[src/rtl/mu2f_pkg.sv]
// Shared widths, stream FSM state and pointer search helpers for the MU track scheduler.
// Pure declarations: no latency, no backpressure.
package mu2f_pkg;

    localparam int NUM_TRACKS = 5;
    localparam int BURST_W    = 8;
    localparam int PTR_W      = $clog2(NUM_TRACKS);

    typedef enum logic {
        IDLE = 1'b0,
        RUN  = 1'b1
    } stream_state_t;

    function automatic logic [PTR_W-1:0] lowest_set_bit(input logic [NUM_TRACKS-1:0] mask);
        logic [PTR_W-1:0] res;
        res = '0;
        for (int i = NUM_TRACKS - 1; i >= 0; i--) begin
            if (mask[i]) res = PTR_W'(i);
        end
        return res;
    endfunction

    // Cyclic search strictly above cur; a mask holding only cur returns cur itself.
    function automatic logic [PTR_W-1:0] next_set_bit(input logic [NUM_TRACKS-1:0] mask,
                                                     input logic [PTR_W-1:0]      cur);
        logic [PTR_W-1:0] res;
        logic [PTR_W-1:0] idx;
        logic             found;
        res   = cur;
        found = 1'b0;
        for (int i = 1; i <= NUM_TRACKS; i++) begin
            idx = PTR_W'((int'(cur) + i) % NUM_TRACKS);
            if (!found && mask[idx]) begin
                res   = idx;
                found = 1'b1;
            end
        end
        return res;
    endfunction

endpackage

[src/rtl/mu2f_stream_rotator.sv]
// One stream's IDLE/RUN FSM, track pointer and burst counter; ptr/cnt update 1 cycle after the event.
// Observes handshakes only and never backpressures; clk_en=0 freezes all state.
module mu2f_stream_rotator
    import mu2f_pkg::*;
(
    input  logic                  clk,
    input  logic                  rst_n,
    input  logic                  clk_en,
    input  logic                  tile_en,
    input  logic [NUM_TRACKS-1:0] eff_mask,
    input  logic [BURST_W-1:0]    burst_len,
    input  logic                  reload,
    input  logic                  fire,
    output logic                  running,
    output logic [PTR_W-1:0]      ptr,
    output logic                  burst_done
);

    stream_state_t      state;
    logic [BURST_W-1:0] cnt;
    logic [BURST_W-1:0] last_cnt;
    logic               mask_any;
    logic               ptr_owned;

    assign last_cnt  = (burst_len == '0) ? '0 : burst_len - BURST_W'(1);
    assign mask_any  = |eff_mask;
    assign ptr_owned = eff_mask[ptr];
    assign running   = (state == RUN);

    // A fire only completes a burst when no higher-priority RUN action takes the cycle.
    assign burst_done = running & tile_en & mask_any & ~reload & ptr_owned & fire
                        & (cnt == last_cnt);

    always_ff @(posedge clk or negedge rst_n) begin
        if (!rst_n) begin
            state <= IDLE;
            ptr   <= '0;
            cnt   <= '0;
        end else if (clk_en) begin
            case (state)
                IDLE: begin
                    if (tile_en && mask_any) begin
                        state <= RUN;
                        ptr   <= lowest_set_bit(eff_mask);
                        cnt   <= '0;
                    end
                end
                RUN: begin
                    if (!tile_en || !mask_any) begin
                        state <= IDLE;
                        ptr   <= '0;
                        cnt   <= '0;
                    end else if (reload) begin
                        ptr <= lowest_set_bit(eff_mask);
                        cnt <= '0;
                    end else if (!ptr_owned) begin
                        ptr <= next_set_bit(eff_mask, ptr);
                        cnt <= '0;
                    end else if (fire) begin
                        if (cnt == last_cnt) begin
                            cnt <= '0;
                            ptr <= next_set_bit(eff_mask, ptr);
                        end else begin
                            cnt <= cnt + BURST_W'(1);
                        end
                    end
                end
                default: state <= IDLE;
            endcase
        end
    end

endmodule

[src/rtl/mu2f_track_scheduler.sv]
// Rotates the two MU output streams across their owned fabric tracks in fixed-length bursts.
// Track controls follow registered state (1 cycle); handshakes are observed only, never stalled.
module mu2f_track_scheduler
    import mu2f_pkg::*;
(
    input  logic                  clk,
    input  logic                  rst_n,
    input  logic                  clk_en,
    input  logic                  tile_en,
    input  logic [NUM_TRACKS-1:0] cfg_track_mask_0,
    input  logic [NUM_TRACKS-1:0] cfg_track_mask_1,
    input  logic [BURST_W-1:0]    cfg_burst_len_0,
    input  logic [BURST_W-1:0]    cfg_burst_len_1,
    input  logic                  cfg_reload,
    input  logic                  mu2io_16_0_valid,
    input  logic                  mu2io_16_0_ready,
    input  logic                  mu2io_16_1_valid,
    input  logic                  mu2io_16_1_ready,
    output logic                  track_select_T0,
    output logic                  track_select_T1,
    output logic                  track_select_T2,
    output logic                  track_select_T3,
    output logic                  track_select_T4,
    output logic                  track_active_T0,
    output logic                  track_active_T1,
    output logic                  track_active_T2,
    output logic                  track_active_T3,
    output logic                  track_active_T4,
    output logic                  burst_done_0,
    output logic                  burst_done_1,
    output logic                  cfg_err
);

    logic [NUM_TRACKS-1:0] eff_mask_0;
    logic [NUM_TRACKS-1:0] eff_mask_1;
    logic                  fire_0;
    logic                  fire_1;
    logic                  run_0;
    logic                  run_1;
    logic [PTR_W-1:0]      ptr_0;
    logic [PTR_W-1:0]      ptr_1;
    logic [NUM_TRACKS-1:0] active;
    logic [NUM_TRACKS-1:0] select;

    // Stream 0 owns any track both streams claim, so the effective masks are disjoint.
    assign eff_mask_0 = cfg_track_mask_0;
    assign eff_mask_1 = cfg_track_mask_1 & ~cfg_track_mask_0;

    assign fire_0 = mu2io_16_0_valid & mu2io_16_0_ready & clk_en & tile_en;
    assign fire_1 = mu2io_16_1_valid & mu2io_16_1_ready & clk_en & tile_en;

    mu2f_stream_rotator u_rot_0 (
        .clk        (clk),
        .rst_n      (rst_n),
        .clk_en     (clk_en),
        .tile_en    (tile_en),
        .eff_mask   (eff_mask_0),
        .burst_len  (cfg_burst_len_0),
        .reload     (cfg_reload),
        .fire       (fire_0),
        .running    (run_0),
        .ptr        (ptr_0),
        .burst_done (burst_done_0)
    );

    mu2f_stream_rotator u_rot_1 (
        .clk        (clk),
        .rst_n      (rst_n),
        .clk_en     (clk_en),
        .tile_en    (tile_en),
        .eff_mask   (eff_mask_1),
        .burst_len  (cfg_burst_len_1),
        .reload     (cfg_reload),
        .fire       (fire_1),
        .running    (run_1),
        .ptr        (ptr_1),
        .burst_done (burst_done_1)
    );

    always_comb begin
        active = '0;
        select = '0;
        for (int k = 0; k < NUM_TRACKS; k++) begin
            if (run_0 && (ptr_0 == PTR_W'(k))) active[k] = 1'b1;
            if (run_1 && (ptr_1 == PTR_W'(k))) begin
                active[k] = 1'b1;
                select[k] = 1'b1;
            end
        end
    end

    assign track_active_T0 = active[0];
    assign track_active_T1 = active[1];
    assign track_active_T2 = active[2];
    assign track_active_T3 = active[3];
    assign track_active_T4 = active[4];
    assign track_select_T0 = select[0];
    assign track_select_T1 = select[1];
    assign track_select_T2 = select[2];
    assign track_select_T3 = select[3];
    assign track_select_T4 = select[4];

    // Stream 0's effective mask equals its raw mask, so only stream 1 can be starved.
    always_ff @(posedge clk or negedge rst_n) begin
        if (!rst_n) begin
            cfg_err <= 1'b0;
        end else if (clk_en) begin
            cfg_err <= (|cfg_track_mask_1) & ~(|eff_mask_1);
        end
    end

endmodule

[config.mk]
export PLATFORM = asap7
export DESIGN_NAME = mu2f_track_scheduler
export DESIGN_NICKNAME = d
export VERILOG_FILES = /design/src/rtl/mu2f_pkg.sv /design/src/rtl/mu2f_stream_rotator.sv /design/src/rtl/mu2f_track_scheduler.sv
export SDC_FILE = /design/constraint.sdc
export NUM_CORES = 1
export LEC_CHECK = 0
export ABC_CLOCK_PERIOD_IN_PS = 298
export BUFFER_PORTS_ARGS = -buffer_cell BUFx2_ASAP7_75t_R
export CORE_ASPECT_RATIO = 1.5
export CORE_MARGIN = 2
export CORE_UTILIZATION = 40
export CORNER = BC
export CTS_BUF_LIST = BUFx4_ASAP7_75t_R
export DETAILED_ROUTE_END_ITERATION = 10
export RECOVER_POWER = 25
export SYNTH_ARGS = -nofsm -noshare
export SYNTH_HDL_FRONTEND = slang
export SYNTH_HIERARCHICAL = 1
export SYNTH_MINIMUM_KEEP_SIZE = 0
export SYNTH_SLANG_ARGS = --single-unit
[constraint.sdc]
# times in ps, capacitances in fF
create_clock -name clk -period 298 [get_ports clk]
set_input_delay 29.8 -clock clk [delete_from_list [all_inputs] [get_ports clk]]
set_output_delay 29.8 -clock clk [all_outputs]
set_load 3 [all_outputs]
==> impl_results.md, run 1 <==
- Outcome: finished, final reports clean
- Die W: 13.9 um
- PD cells: 14000 nW/um2
- Area of the multi-input gates: 43.8 um2
- Clock sink count: 25
- Synth area leaders: DFFASRHQNx1, AO21x1, OAI21x1
- Req. time, crit path: 329 ps
- Setup Total Neg Slack: 0 ps
- Site row count: 54
- Final min period: 287 ps
- First-pass DRT Iterations: 3
- Vias per cell: 7.27
- Worst r2r src: u_rot_0/ptr[1]$_DFFE_PN0P_
- Hold Path Class: in2reg
- Critical path depth in cells: 10
- CP Capture Point: u_rot_0/ptr[0]$_DFFE_PN0P_
- Setup WS pre-CTS: 6.87 ps
- Crit path cell chain: INVx1, BUFx3, OA21x2, OR3x1, NAND3x1, AND5x1, OA21x2, AOI211x1, AO221x1, NAND3x1
- IO Port Bufs: 47
- Area Overhead vs Synth: 14.6%
- Ys flop type: DFFASRHQNx1
- WL/cell: 1.99 um
- Synth top cells by count: INVx1, AO21x1, AND3x1, NAND2x1
- Reg2Reg Depth: 10
- Finished Cell Area: 67.3 um2
- Clock buffer count from CTS: 3
- Critical path peak fanout: 10
- Layout cell share with drive strength beyond 1: 0.361
- # fillers: 800
- Clock Pin Slew Worst Setup and Hold Paths: 22 ps
- Slowest stage cell, crit path: DFFASRHQNx1
- Register area share after synthesis: 0.161
- Final net count: 620
- Worst-Margin Slew: 86.3 ps
- Crit end category: flop
- Yosys top cell by area: DFFASRHQNx1
- Peak VDD IR: 0.00330 V
- Synth warn: 34
- Setup ws final: 10.7 ps
- Achievable Freq: 3480 MHz
- Synth top area share: 0.161
- Die ar.: 262 um2
- DR vias: 5029
- Clock Latency Late Sink: 42 ps
- Inserted Diodes: 0
- Asr flop ratio synth: 1.00
- Syn Std Cell Area: 58.7 um2
- CP arrival: 318 ps
- Root Buffer: BUFx4
- Buf/Inv on CP: 2
- Chip height: 18.8 um
- First-pass GRT wire length: 2260 um
- DP Wirelength: 1120 um
- DR DRC count: 0
- CTS tree: done
- Unrepaired setup endpoints after global routing: false
- Clk_skew: 1.94 ps
- Post-Syn Area per Cell: 0.116 um2
- Routability congestion estimate: 0.578
- Register area: 9.48 um2
- Clk buf depth: 2
- Gr usage total: 0.0621
- Gr ovfl total: 0
- CP max stage delay: 49 ps
- Critical path launch point type: flop
- CP Launch Point: u_rot_0/ptr[1]$_DFFE_PN0P_
- Total power: 944 uW
- Largest delay share family, worst path: simple AND/OR/NAND/NOR gates
- R2R Path End: u_rot_0/ptr[0]$_DFFE_PN0P_
- Max_cap viols: 0
- Setup violations, final: 0
- Initial core utilization: 0.410
- Synth Register Bits: 25
- Total Wirelength: 1380 um
- Largest net degree at the start of global routing: 26
- P_leak: 38.8 nW
- CP Class: reg2reg
- Post-route clock period utilization: 0.964
- R2R setup slack: 11 ps
- Source of the worst hold timing path: cfg_track_mask_1[2]
- Placed cell areas: 66.8 um2
- Vias in the first global route: 4723
- Fin. max-slew vios: 0
- Core area: 143 um2
- Min-Delay Path Depth: 3
- H-tree lvl count: 1
- Antenna Violating Nets Remaining: 0
- Initial drt markers: 125
- Most common cell in the netlist: INVx1
- Hold Vio Cnt, Final: 0
- Post-synth cell types: 46
- I/O pin total: 48
- Max-Slew Margin vs Limit: 0.730
- Cells after Synth: 507
## per-layer routing
layer,vias up,global-route usage,wire (um)
M4,35,0.0183,111
M3,221,0.136,729
M6,0,0,0
M1,1986,-,-
M7,-,0,0
M2,2787,0.130,498
M5,0,0.0141,37
## layout by cell type, fill, tap and decap left out, types with 5 or more instances in the layout
cell	count
NOR3x1	5
AND3x1	35
OR2x2	10
AND2x2	22
AOI211x1	11
AO32x1	8
NOR2x1	22
OR4x1	11
AOI221x1	7
OA21x2	26
INVx1	46
AO21x1	44
TIEHIx1	25
DFFASRHQNx1	25
NAND2x1	29
NAND3x1	5
AO221x1	10
BUFx3	37
BUFx2	48
OA211x2	13
XOR2x2	6
XNOR2x2	16
AOI21x1	7
AND4x1	19
OAI21x1	27
OR3x1	25
## report_power, final
group / switching (mW) / internal, mW
combinational: 0.389 / 0.353
sequential: 0.0225 / 0.109
clock: 0.0438 / 0.0266
## logic make-up after synthesis
family / Yosys count / share of synthesized area
simple gates: 199 / 0.326
compound gates: 170 / 0.355
buf+inv: 86 / 0.0914
flops: 25 / 0.161
xor+xnor: 22 / 0.0601
other cells: 3 / 0.00223
fa+ha+maj: 2 / 0.00447
## state kept, by name, summed over array words and instances, names as in the netlist
register,cells
u_rot_1/running,1
u_rot_1/ptr,3
u_rot_1/cnt,8
u_rot_0/running,1
cfg_err,1
u_rot_0/cnt,8
u_rot_0/ptr,3
## what timing repair did
item / 4_1_cts / 5_1_grt
hold endpoints to repair: 13 / 0
hold buffers: 1 / 0
setup buffers: 0 / 0
resized for setup: 0 / 0
## layout make-up
class / count / share of cell area
clock buffer: 3 / 0.00455
clock inverter: 1 / 0.00130
inverter: 48 / 0.0316
multi-input combinational: 393 / 0.650
sequential: 25 / 0.141
tap: 108 / 0.0468
tie: 25 / 0.0162
timing repair buffer: 89 / 0.109
## worst min-delay path by stage
stage | to | slack [ps]
after floorplan | cfg_err$_DFFE_PN0P_ | 13
after global placement | u_rot_1/cnt[1]$_DFFE_PN0P_ | 45
after detailed placement | u_rot_1/cnt[0]$_DFFE_PN0P_ | 46
after CTS | cfg_err$_DFFE_PN0P_ | 9
after global routing | cfg_err$_DFFE_PN0P_ | 9
final | cfg_err$_DFFE_PN0P_ | 9
## per-stage QoR
stage / hold WS (ps) / instances / util
detailed placement: 45.6 / 687 / 0.467
finish: 9.36 / 692 / 0.470
global route: 9.14 / 692 / 0.470
global placement: 45.3 / 687 / 0.467
CTS: 8.73 / 692 / 0.470
floorplan: 12.9 / 529 / -
## worst register-to-register path, stage by stage (launching register included)
cell         delay, ps
DFFASRHQNx1         49
INVx1               30
BUFx3               27
OA21x2              17
OR3x1               26
NAND3x1             20
AND5x1              41
OA21x2              22
AOI211x1             7
AO221x1             27
NAND3x1             12
Note: power is estimated with default switching activity, not from simulation.
==> inputs of run 2 (changes only) <==
==> constraint.sdc (replaced) <==
# times in ps, capacitances in fF
create_clock -name clk -period 298 [get_ports clk]
set_input_delay 44.7 -clock clk [delete_from_list [all_inputs] [get_ports clk]]
set_output_delay 44.7 -clock clk [all_outputs]
set_load 3 [all_outputs]
==> run 2 against run 1 <==
Net effect:
- first-iteration DRC count grew 28%
- non-clock buffer count rose by 31
- combinational power increased by 3.9%
- largest power group unchanged
- highest routed layer unchanged
==> impl_results.md, run 2 (same netlist as run 1, synthesis figures left out) <==
- Layout cell share with drive strength beyond 1: 0.400
- Flop pwr share: 0.137
- Unrepaired setup endpoints after global routing: false
- Area Overhead vs Synth: 20.2%
- Worst-Margin Slew: 84.9 ps
- WL/cell: 1.92 um
- Gr ovfl total: 0
- Slowest stage cell, crit path: OR4x2
- Gr busiest metal: M3
- Clock sink count: 25
- CP max stage delay: 37 ps
- Crit end category: output port
- First-pass DRT Iterations: 4
- Clock buffer count from CTS: 3
- DR vias: 5105
- Int Pwr: 518 uW
- Clock group share of total power: 0.073
- P_leak: 42.1 nW
- Antenna Violating Nets Remaining: 0
- Most frequent CP cell: BUFx2
- Total Wirelength: 1390 um
- Switching power: 459 uW
- IO Port Bufs: 47
- Vias in the first global route: 4861
- Sw Ratio: 0.470
- Site row count: 54
- Critical path peak fanout: 5
- M3 usage in global routing: 0.137
- H-tree lvl count: 1
- First-pass GRT wire length: 2230 um
- Initial core utilization: 0.410
- Largest delay share family, worst path: simple AND/OR/NAND/NOR gates
- CTS tree: done
- CP Class: in2out
- GRT M2 Usage: 0.126
- CP arrival: 246 ps
- Req. time, crit path: 253 ps
- Hold Vio Cnt, Final: 0
- Post-route clock period utilization: 0.974
- Critical path launch point type: input port
- Combinational power share: 0.790
- Clk_skew: 2.11 ps
- Largest regs: u_rot_0/cnt x8, u_rot_1/cnt x8
- Final core utilization: 0.493
- Inserted Diodes: 0
- Die W: 13.9 um
- Final min period: 290 ps
- Crit path cell chain: BUFx2, OR5x1, OR4x2, BUFx3, AO32x1, AOI211x1, AND4x1, AND3x1, BUFx2
- Gr usage total: 0.0614
- Clk buf depth: 2
- DR DRC count: 0
- Clock Pin Slew Worst Setup and Hold Paths: 20 ps
- DP Wirelength: 1150 um
- Fin. max-slew vios: 0
- Chip height: 18.8 um
- PD cells: 13800 nW/um2
- Placed cell areas: 70.0 um2
- Reg2Reg Depth: 10
- Commonest non-fill, non-tap cell in the layout: BUFx3
- Finished Cell Area: 70.6 um2
- Largest net degree at the start of global routing: 26
- Clock Latency Late Sink: 41 ps
- Max_cap viols: 0
- # fillers: 800
- Final net count: 651
- Core area: 143 um2
- I/O pin total: 48
- Worst r2r src: u_rot_0/ptr[1]$_DFFE_PN0P_
- Placed Cells incl. Taps: 717
- Die ar.: 262 um2
- Max-Slew Margin vs Limit: 0.735
- Buf/Inv on CP: 3
- Outcome: finished, final reports clean
- R2R Path End: u_rot_0/ptr[1]$_DFFE_PN0P_
- Vias per cell: 7.06
- Root Buffer: BUFx4
- Layout Cells excl Fill: 723
- Routability congestion estimate: 0.585
- CP Launch Point: cfg_burst_len_1[4]
- Achievable Freq: 3450 MHz
- Worst hold slack: 12.6 ps
- Peak VDD IR: 0.00310 V
- Setup violations, final: 0
- Initial drt markers: 160
- GR Util M4: 0.0192
- Most frequent cells in the layout: BUFx3, BUFx2, AO21x1
- Hold Path Class: in2async
- R2R setup slack: 11 ps
## run 2: layout make-up
cell class	instances	area, um2	share of cell area
multi-input cells	393	43.9	0.621
repair buffers	120	10.3	0.146
flip-flops and latches	25	9.48	0.134
well taps	108	3.15	0.0446
inverters	48	2.29	0.0324
tie cells	25	1.09	0.0155
clock buffers	4	0.408	0.00578
## run 2: repair_timing
action                                  CTS  global route
setup buffers                             0             2
hold buffers                              0             0
endpoints found under the setup margin    0             1
gates resized for setup                   0             1
hold endpoints to repair                  0             0
## run 2: worst reg2reg max path, stage delays in order, from the launching register on
cell and delay (ps):
DFFASRHQNx1 52, BUFx3 31, OR2x2 25, OA211x2 25, OR3x1 24, NAND3x1 19, AND5x1 31, BUFx3 17
AO221x1 22, AO21x1 13, AO221x1 18
## run 2: per-layer routing
layer  part of all wire  routed length [um]  vias up
M5                0.020                  28        0
M1                    -                   -     2048
M3                 0.54                 741      196
M4                0.075                 104       28
M6                    0                   0        0
M7                    0                   0        -
M2                 0.37                 510     2833
## run 2: worst max-delay path by stage
stage               slack, ps                          to  depth (start not counted)
floorplan                  -9  u_rot_1/cnt[7]$_DFFE_PN0P_                         12
global placement          0.3  u_rot_0/ptr[0]$_DFFE_PN0P_                         11
detailed placement         -2  u_rot_0/ptr[0]$_DFFE_PN0P_                         11
finish                      8                burst_done_1                          9
global route              0.4                burst_done_1                          9
CTS                       0.9                burst_done_1                          9
## run 2: power by group through the flow
stage	logic, mW	registers (mW)	clock network (mW)
CTS	0.768	0.134	0.0727
global route	0.802	0.136	0.0766
global placement	0.760	0.137	0
finish	0.771	0.134	0.0717
floorplan	0.642	0.127	0
detailed placement	0.766	0.137	0
## run 2: through the flow
step | power, mW | setup TNS, ps | setup slack (ps)
after floorplan | 0.769 | -9.16 | -9.16
after global placement | 0.896 | 0 | 0.287
after detailed placement | 0.903 | -3.07 | -2.06
after CTS | 0.975 | 0 | 0.913
after global routing | 1.01 | 0 | 0.395
final | 0.977 | 0 | 7.78
==> inputs of run 3 (changes only) <==
==> constraint.sdc (replaced) <==
# times in ps, capacitances in fF
create_clock -name clk -period 298 [get_ports clk]
set_input_delay 44.7 -clock clk [delete_from_list [all_inputs] [get_ports clk]]
set_output_delay 44.7 -clock clk [all_outputs]
set_load 1 [all_outputs]
==> run 3 against run 2 <==
Net effect:
- via count about the same
- clock skew increased by 0.060 ps
- setup slack got worse by 2.4 ps
- non-clock buffer count decreased by 3
- utilization decreased by 0.10 points
- first-iteration DRC count decreased by 19%
- maximum frequency decreased by 0.80%
==> impl_results.md, run 3 (same netlist as run 1, synthesis figures left out) <==
- Outcome: finished, final reports clean
- Inserted Diodes: 0
- Total Wirelength: 1370 um
- Site row count: 54
- First-pass DRT Iterations: 3
- Core area: 143 um2
- Routability congestion estimate: 0.592
- Cts hold-fix bufs: 0
- Clk_skew: 2.17 ps
- Initial core utilization: 0.410
- Commonest non-fill, non-tap cell in the layout: BUFx3
- Req. time, crit path: 253 ps
- Max_cap viols: 0
- DR DRC count: 0
- CTS tree: done
- Peak VDD IR: 0.00312 V
- WL/cell: 1.91 um
- Crit end category: output port
- P_leak: 41.9 nW
- Setup WS pre-CTS: 0.434 ps
- CP max stage delay: 51 ps
- Slowest stage cell, crit path: DFFASRHQNx1
- Hold Path Class: in2async
- Die W: 13.9 um
- I/O pin total: 48
- Chip height: 18.8 um
- First-pass GRT wire length: 2230 um
- PD cells: 13800 nW/um2
- Setup violations, final: 0
- Total power: 971 uW
- Achievable Freq: 3420 MHz
- Fin. max-slew vios: 0
- Post-CTS setup buffers: 0
- Finished Cell Area: 70.5 um2
- Most frequent cells in the layout: BUFx3, BUFx2, AO21x1
- Clock buffer count from CTS: 3
- Unrepaired setup endpoints after global routing: false
- Placed cell areas: 70.0 um2
- Worst-Margin Slew: 86.3 ps
- Buf/Inv on CP: 4
- Largest net degree at the start of global routing: 26
- M4 Wirelength: 107 um
- Hold Vio Cnt, Final: 0
- Final net count: 648
- R2R setup slack: 12 ps
- Initial drt markers: 130
- IO Port Bufs: 47
- CP Class: reg2out
- Root Buffer: BUFx4
- H-tree lvl count: 1
- CP arrival: 248 ps
- Highest Signal Layer: M5
- Largest delay share family, worst path: buffers and inverters
- Worst hold slack: 8.69 ps
- Antenna Violating Nets Remaining: 0
- Post-route clock period utilization: 0.982
- Gr ovfl total: 0
- Area Overhead vs Synth: 20.0%
- Final core utilization: 0.492
- DP Wirelength: 1140 um
- Clock Latency Late Sink: 41 ps
- Die ar.: 262 um2
- WL M2: 507 um
- Layout cell share with drive strength beyond 1: 0.397
- Critical path peak fanout: 14
- Clk buf depth: 2
- DR WL M3: 731 um
- Clock sink count: 25
- PostCTS Resize Cnt: 0
- Vias in the first global route: 4834
- Setup ws final: 5.42 ps
- Max-Slew Margin vs Limit: 0.730
- Gr usage total: 0.0613
- CP Launch Point: u_rot_1/ptr[0]$_DFFE_PN0P_
- Crit path cell chain: INVx1, BUFx4f, OA211x2, OR3x1, BUFx3, AOI21x1, AND3x1, BUFx2
- Final min period: 293 ps
- Largest regs: u_rot_0/cnt x8, u_rot_1/cnt x8
- Worst r2r src: u_rot_0/ptr[1]$_DFFE_PN0P_
- Vias per cell: 7.09
- Critical path launch point type: flop
- DR vias: 5106
- Clock Pin Slew Worst Setup and Hold Paths: 23 ps
[run 3: cell types whose count changed in the layout (fill, tap and decap cells not counted), sizes merged]
| cell | previous run | this run |
|---|---|---|
| INV | 48 | 49 |
| BUF | 124 | 120 |
[run 3: per-layer routing]
layer / vias to the layer above / GRT usage
M2: 2807 / 0.131
M5: 0 / 0.0108
M1: 2042 / -
M7: - / 0
M4: 23 / 0.0160
M6: 0 / 0
M3: 234 / 0.136
[run 3: where the power goes]
part,switching [mW],total [mW],internal (mW)
registers,0.0256,0.134,0.109
clock network,0.0447,0.0720,0.0273
logic,0.388,0.765,0.377
[run 3: path summary, 6_finish.rpt]
check	end	cells past startpoint
setup / recovery	burst_done_1	8
min in group clk	cfg_err$_DFFE_PN0P_	3
max in group asynchronous	u_rot_0/running$_DFFE_PN0P_	1
hold reg to reg	cfg_err$_DFFE_PN0P_	2
hold / removal	u_rot_1/cnt[7]$_DFFE_PN0P_	1
setup reg to reg	u_rot_0/ptr[1]$_DFFE_PN0P_	10
[run 3: worst reg2reg max path: cells and delay by family (launching register included)]
| kind | cells | stage delay [ps] |
|---|---|---|
| buf+inv | 2 | 48 |
| simple gates | 4 | 99 |
| flops | 1 | 53 |
| compound gates | 4 | 77 |
[run 3: through the flow]
step / TNS [ps] / cells
after floorplan: -9.16 / 529
after global placement: 0 / 716
after detailed placement: 0 / 716
after CTS: 0 / 720
after global routing: 0 / 720
final: 0 / 720
[run 3: layout make-up]
cell class | count | area, um2
sequential | 25 | 9.48
timing repair buffer | 117 | 10.2
tap | 108 | 3.15
inverter | 48 | 2.29
fill | 815 | 72.8
tie | 25 | 1.09
multi-input combinational | 393 | 43.9
clock inverter | 1 | 0.102
clock buffer | 3 | 0.306
